[src/rtl/rom_arbiter_pkg.sv]
// Shared definitions for the ROM port arbiter: pointer width and
// index/one-hot conversion helpers sized for the largest supported NUM_REQ.
package rom_arbiter_pkg;

    localparam int unsigned MAX_REQ = 8;
    localparam int unsigned PTR_W   = $clog2(MAX_REQ);

    // Index to one-hot vector of MAX_REQ bits.
    function automatic logic [MAX_REQ-1:0] idx_to_onehot(input logic [PTR_W-1:0] idx);
        return MAX_REQ'(1) << idx;
    endfunction

    // One-hot vector to index; OR-reduction, so a zero vector yields index 0.
    function automatic logic [PTR_W-1:0] onehot_to_idx(input logic [MAX_REQ-1:0] oh);
        logic [PTR_W-1:0] r;
        r = '0;
        for (int i = 0; i < int'(MAX_REQ); i++) begin
            if (oh[i]) r = r | PTR_W'(i);
        end
        return r;
    endfunction

endpackage

[src/rtl/rom_arbiter_rr_picker.sv]
// Round-robin picker: finds the first eligible index at or after rr_ptr,
// wrapping past NUM_REQ-1 to 0.
// Ports: eligible (request mask), rr_ptr (search start) -> found, winner.
module rr_picker
    import rom_arbiter_pkg::*;
#(
    parameter int unsigned NUM_REQ = 4
) (
    input  logic [NUM_REQ-1:0] eligible,
    input  logic [PTR_W-1:0]   rr_ptr,
    output logic               found,
    output logic [PTR_W-1:0]   winner
);

    localparam int unsigned DW = 2 * NUM_REQ;

    logic [DW-1:0] doubled;
    logic [DW-1:0] masked;

    // Upper copy covers the wrap; lower copy loses bits below the pointer,
    // so the lowest set bit of the doubled vector is the round-robin winner.
    always_comb begin
        doubled = {eligible, eligible};
        masked  = '0;
        for (int j = 0; j < int'(DW); j++) begin
            masked[j] = doubled[j] && ((j >= int'(NUM_REQ)) || (j >= int'(rr_ptr)));
        end
        found  = 1'b0;
        winner = '0;
        // Descending scan: the last hit written is the lowest set bit.
        for (int j = int'(DW) - 1; j >= 0; j--) begin
            if (masked[j]) begin
                found  = 1'b1;
                winner = PTR_W'(j % int'(NUM_REQ));
            end
        end
    end

endmodule

[src/rtl/rom_arbiter.sv]
// Round-robin arbiter sharing one synchronous-read ROM port among NUM_REQ
// requesters. One read issued per cycle; each read returns with rsp_valid.
// Ports: clock, reset_n; req/addr from requesters; gnt, rsp_valid, rsp_data
// to requesters; rom_enable, rom_address to the ROM, rom_data from it.
module rom_arbiter
    import rom_arbiter_pkg::*;
#(
    parameter int unsigned NUM_REQ         = 4,
    parameter int unsigned addressBitWidth = 9,
    parameter int unsigned blockLength     = 8
) (
    input  logic                                 clock,
    input  logic                                 reset_n,
    input  logic [NUM_REQ-1:0]                   req,
    input  logic [NUM_REQ*addressBitWidth-1:0]   addr,
    output logic [NUM_REQ-1:0]                   gnt,
    output logic [NUM_REQ-1:0]                   rsp_valid,
    output logic [blockLength-1:0]               rsp_data,
    output logic                                 rom_enable,
    output logic [addressBitWidth-1:0]           rom_address,
    input  logic [blockLength-1:0]               rom_data
);

    logic [PTR_W-1:0]           rr_ptr;
    logic [PTR_W-1:0]           ptr_next;
    logic [NUM_REQ-1:0]         eligible;
    logic                       found;
    logic [PTR_W-1:0]           winner;
    logic [addressBitWidth-1:0] addr_sel;

    // A requester granted this cycle may still hold req; mask it out.
    assign eligible = req & ~gnt;

    rr_picker #(
        .NUM_REQ (NUM_REQ)
    ) u_picker (
        .eligible (eligible),
        .rr_ptr   (rr_ptr),
        .found    (found),
        .winner   (winner)
    );

    // Address mux for the winning requester.
    always_comb begin
        addr_sel = '0;
        for (int i = 0; i < int'(NUM_REQ); i++) begin
            if (winner == PTR_W'(i)) addr_sel = addr[i*addressBitWidth +: addressBitWidth];
        end
    end

    assign ptr_next = (winner == PTR_W'(NUM_REQ - 1)) ? '0 : winner + PTR_W'(1);

    // ROM output already registered; response data passes straight through.
    assign rsp_data = rom_data;

    // Issue and response registers.
    always_ff @(posedge clock or negedge reset_n) begin
        if (!reset_n) begin
            gnt         <= '0;
            rsp_valid   <= '0;
            rom_enable  <= 1'b0;
            rom_address <= '0;
            rr_ptr      <= '0;
        end else begin
            rsp_valid  <= gnt;
            gnt        <= found ? NUM_REQ'(idx_to_onehot(winner)) : '0;
            rom_enable <= found;
            if (found) begin
                rom_address <= addr_sel;
                rr_ptr      <= ptr_next;
            end
        end
    end

endmodule

[config.mk]
export PLATFORM = ihp-sg13g2
export DESIGN_NAME = rom_arbiter
export DESIGN_NICKNAME = d
export VERILOG_FILES = /design/src/rtl/rom_arbiter_pkg.sv /design/src/rtl/rom_arbiter_rr_picker.sv /design/src/rtl/rom_arbiter.sv
export SDC_FILE = /design/constraint.sdc
export NUM_CORES = 1
export LEC_CHECK = 0
export BUFFER_PORTS_ARGS = -buffer_cell sg13g2_buf_2
export CAP_MARGIN = 20
export CORE_MARGIN = 20
export CORE_UTILIZATION = 45
export DETAILED_ROUTE_END_ITERATION = 8
export PLACE_DENSITY = 0.79
export SKIP_CTS_REPAIR_TIMING = 1
export SYNTH_ARGS = -nofsm -noshare
export SYNTH_HDL_FRONTEND = slang
export SYNTH_SLANG_ARGS = --single-unit
[constraint.sdc]
create_clock -name clock -period 1.45 [get_ports clock]
set_input_delay 0.29 -clock clock [delete_from_list [all_inputs] [get_ports clock]]
set_output_delay 0.29 -clock clock [all_outputs]
set_load 0.05 [all_outputs]
==> impl_metrics.yaml, run 1 <==
timing:
  final-max-slew-violation-count: 0
  rsz0062_at_grt: "false"
  post-route-min-period_ps: 1243
  setup_viol: 0
  worstMarginPinSlew_ps: 222.3
  slew_headroom_pct: 91.13
  drv_fanout: 0
  fin_setup_tns_ps: 0
  finClkSkew_ps: 4.665
  min_period_over_period_pct: 85.75
  final-hold-violation-count: 0
  clock.fmax_ghz: 0.8042
  whs_ps: 215.4
route:
  drtPass1Iterations: 4
  postRouteAntennaNets: 0
  metal3WireLength_microns: 1782
  drt-metal2-wl_microns: 2842
  viasPerCell: 5.284
  metal4_length_microns: 76
  post-route-drc-count: 0
  drt_iter0_drc: 57
  vias: 1062
  routed_wl_microns: 4700
  post_drt_wl_per_cell_microns: 23.38
floorplanning:
  nWellTaps: 0
  rows: 17
  initial_core_util_pct: 48.50
  fp.dieW_microns: 108.9
  die_h_microns: 108.9
  coreArea_sq_um: 4411
  pin_count: 76
  dieArea_sq_um: 11870
clock_network:
  cts_root_buffer: "buf_2"
  clock_path_buffers: 2
  clk_pin_slew_ps: 60
  cts_tree: "built"
  cts_buffers: 5
  h-tree-depth: 2
  clkSinkCount: 20
  clkLatencyLatePin_ps: 190
finish:
  nets: 253
  drive_gt1_share_pct: 33.83
  n_antenna_cell: 0
  syn_to_final_growth_pct: 26.12
logic_synthesis:
  yosys_warnings: 1
  ys_seq_area_share_pct: 45.80
  synthFlopType: "dfrbpq_1"
  syn_inst: 140
  yosysTopAreaCell: "dfrbpq_1"
  yosys-top-cells-area: "dfrbpq_1, mux2_1, inv_1"
  ys_ff_latch: 20
  yosysUniqueCellTypes: 20
  syn_area_sq_um: 2139
  synth_fp_nets: 190
  netlist.area_leader.share_pct: 45.80
  avgSynthCellArea_sq_um: 15.28
critical_path:
  cp_max_fo: 8
  end_kind: "register"
  rr_worst_depth: 7
  worst_setup_path_start_kind: "register"
  worstPathRequired_ps: 1500
  r2r_start: "gnt[3]"
  path_class: "register to register"
  r2r_end: "rom_address[2]"
  cp.arrival_ps: 1290
  rrSetupSlack_ps: 210
hold_path:
  hp-start: "gnt[1]"
  holdPathEnd: "rsp_valid[1]"
  min_path_type: "register to register"
  holdPathStages: 0
power_and_ir_drop:
  ir_drop_uv: 9093
  power.leakage_nw: 119.9
  powerDensity_nw_per_um2: 944.4
job:
  cap_violations: 0
place:
  numPortBuffers: 59
  gp_congestion: 0.5472
  hpwlAfterDp_microns: 3977
grt:
  grt_max_degree: 9
  grt_pass1_wl_microns: 7250
  antenna_found_initial: 0
  grt_pass1_vias: 1105
  grt.overflow.total: 0
  grt.total_usage_pct: 5.641
outcome:
  status: "finished clean"
synth_stat cells (3+ instances only):
cell type / number
mux2_1: 18
a21oi_1: 4
a221oi_1: 9
inv_1: 39
nand2_1: 4
nand2b_1: 3
nor2_1: 11
dfrbpq_1: 20
o21ai_1: 3
nor2b_1: 4
and2_1: 6
buf_1: 10
cell type report:
type                    instances  area, sq um
fillers                       253         1713
flip-flops and latches         20        979.8
repair buffers                 68        624.2
clock buffers                   5        45.36
inverters                      39        212.3
multi-input cells              69        836.4
placed cells by master, fill, tap and decap left out, drive strengths merged:
cell type   n
buf        73
and3        1
a21o        1
a221oi      9
nor2       11
nor2b       4
nand2b      4
or3         2
a21oi       4
and2        6
dfrbpq     20
nand2       4
inv        39
mux2       18
o21ai       3
a22oi       2
logic make-up after synthesis:
family / synth area share [%]
AOI/OAI and AO/OA: 10.68
buffers and inverters: 15.10
DFF: 45.80
muxes: 15.27
and+or+nand+nor: 13.15
state kept, by name, indices dropped and copies added (netlist names):
name / count
gnt: 4
rsp_valid: 4
rom_address: 9
rom_enable: 1
rr_ptr: 2
metrics by stage:
stage	util, %	total power, W	std cells	cell area (sq um)	setup WS [ps]
finish	61.17	0.002548	201	2698	206.6
CTS	61.17	0.002573	201	2698	190.7
floorplan	-	0.002074	140	2139	197.3
global placement	60.14	0.002373	196	2653	150.0
detailed placement	60.14	0.002398	196	2653	53.00
global route	61.17	0.002680	201	2698	114.6
how the worst max path moves through the flow:
stage,startpoint,to,slack [ps],cells past startpoint
floorplan,gnt[3],rom_address[0],200,7
global placement,req[2],rom_address[5],150,8
detailed placement,req[2],rom_address[2],50,8
CTS,gnt[3],rom_address[2],190,7
global route,gnt[3],rom_address[2],110,7
finish,gnt[3],rom_address[2],210,7
critical path, stage by stage, from the launching register on:
cell and delay, ps:
dfrbpq_1 190, nand2b_2 140, a22oi_1 100, nor2b_1 70, a21oi_1 110, buf_4 160
mux2_1 170, a221oi_1 150
power breakdown:
part	switching, W	internal, W
Combinational	0.000711	0.000498
Clock	0.000107	0.0000684
Sequential	0.0000835	0.00108
Total	0.000901	0.00165
layer usage:
layer	track usage [%]	share of wire, %	up-vias
Metal1	-	-	572
Metal2	15.97	60	464
Metal3	7.585	38	26
Metal4	0.1609	1.6	0
Metal5	0	0	-
(Power assumes the default switching activity.)
==> run 2: changes to the inputs <==
- BUFFER_PORTS_ARGS: -buffer_cell sg13g2_buf_2 -> default
- DONT_BUFFER_PORTS: default -> 1
- PLACE_DENSITY: 0.79 -> 0.6
==> impl_metrics.yaml, run 2 (synthesis results as in run 1) <==
outcome:
  status: "finished clean"
timing:
  final-max-slew-violation-count: 0
  post-route-min-period_ps: 1245
  worst_slack_ps: 204.9
  fin_setup_tns_ps: 0
  rsz0062_at_grt: "false"
  finClkSkew_ps: 4.118
  slew_headroom_pct: 90.12
  min_period_over_period_pct: 85.87
  clock.fmax_ghz: 0.8032
  final-hold-violation-count: 0
  drv_fanout: 0
  setup_viol: 0
  worstMarginPinSlew_ps: 247.7
finish:
  syn_to_final_growth_pct: 1.442
  top_register: "rom_address"
  fin_cells: 144
  n_antenna_cell: 0
  largest_reg_flops: 9
  stdcell_area_sq_um: 2170
  layout_common_cells: "inv_1, dfrbpq_1, mux2_1"
  mostFrequentLayoutCell: "inv_1"
  top_regs: "rom_address (9), gnt (4), rsp_valid (4)"
  drive_gt1_share_pct: 5.556
  nets: 196
place:
  numPortBuffers: 0
  dp_cells: 139
  place_area_sq_um: 2125
  hpwlAfterDp_microns: 3592
  place_ws_ps: 113.9
  gp_congestion: 0.5664
job:
  cap_violations: 0
grt:
  grt_max_degree: 21
  grt_pass1_vias: 926
  grt.overflow.total: 0
  antenna_found_initial: 0
  grt.total_usage_pct: 5.383
  grt_pass1_wl_microns: 6753
route:
  viasPerCell: 5.917
  postRouteAntennaNets: 0
  post_drt_wl_per_cell_microns: 30.48
  routed_wl_microns: 4389
  drt-metal2-wl_microns: 2261
  drtPass1Iterations: 4
  metal4_length_microns: 43
  metal3WireLength_microns: 2084
  post-route-drc-count: 0
  drt_iter0_drc: 50
  vias: 852
clock_network:
  clk_pin_slew_ps: 60
  cts_tree: "built"
  clock_path_buffers: 2
  clkLatencyLatePin_ps: 190
  clkSinkCount: 20
  cts_root_buffer: "buf_2"
  h-tree-depth: 2
  cts_buffers: 5
floorplanning:
  coreArea_sq_um: 4411
  pin_count: 76
  nWellTaps: 0
  die_h_microns: 108.9
  initial_core_util_pct: 48.50
  dieArea_sq_um: 11870
  fp.dieW_microns: 108.9
  rows: 17
critical_path:
  worstPathRequired_ps: 1500
  worst_setup_path_start_kind: "register"
  rrSetupSlack_ps: 200
  rr_worst_depth: 7
  r2r_start: "gnt[3]"
  cp.arrival_ps: 1300
  path_class: "register to register"
  end_kind: "register"
  r2r_end: "rom_address[4]"
  cp_max_fo: 6
hold_path:
  min_path_type: "input port to asynchronous set/reset pin"
power_and_ir_drop:
  powerDensity_nw_per_um2: 1096
  power.leakage_nw: 148.7
  ir_drop_uv: 7004
## run 2: cell count changes in the layout (fill, tap and decap cells not counted)
cell / before / now
buf_1: 7 / 10
buf_2: 64 / 5
buf_4: 1 / 0
## run 2: layout make-up
type,count,area [sq um]
inverters,39,212.3
repair buffers,11,96.16
fillers,260,2241
clock buffers,5,45.36
flip-flops and latches,20,979.8
multi-input cells,69,836.4
## run 2: worst max-delay path by stage
stage	startpoint	end	cells after the start
finish	gnt[3]	rom_address[4]	7
global route	gnt[3]	rom_address[4]	7
CTS	gnt[3]	rom_address[4]	7
detailed placement	req[2]	rom_address[4]	7
global placement	req[2]	rom_address[2]	7
floorplan	gnt[3]	rom_address[0]	7
## run 2: where the power goes
group | switching [W] | internal (W)
Clock | 0.000112 | 0.0000686
Sequential | 0.000390 | 0.00108
Combinational | 0.000365 | 0.000360
Total | 0.000867 | 0.00151
## run 2: critical path, stage by stage, from the launching register on
cell      delay (ps)
dfrbpq_1         180
nand2b_2         140
a22oi_1           90
nor2b_1           60
a21oi_1           90
buf_1            200
mux2_1           200
a221oi_1         150
## run 2: layer usage
| metal | part of all wire (%) | global-route usage (%) | up-vias |
|---|---|---|---|
| Metal1 | - | - | 458 |
| Metal2 | 52 | 13.27 | 385 |
| Metal3 | 47 | 8.804 | 9 |
| Metal4 | 0.98 | 0 | 0 |
| Metal5 | 0 | 0 | - |
## run 2: per-stage QoR
stage,hold slack (ps),utilization [%],total power [W]
global placement,396.4,48.17,0.002209
detailed placement,391.4,48.17,0.002227
CTS,188.5,49.20,0.002404
floorplan,352.6,-,0.002074
global route,168.6,49.20,0.002508
finish,190.8,49.20,0.002379
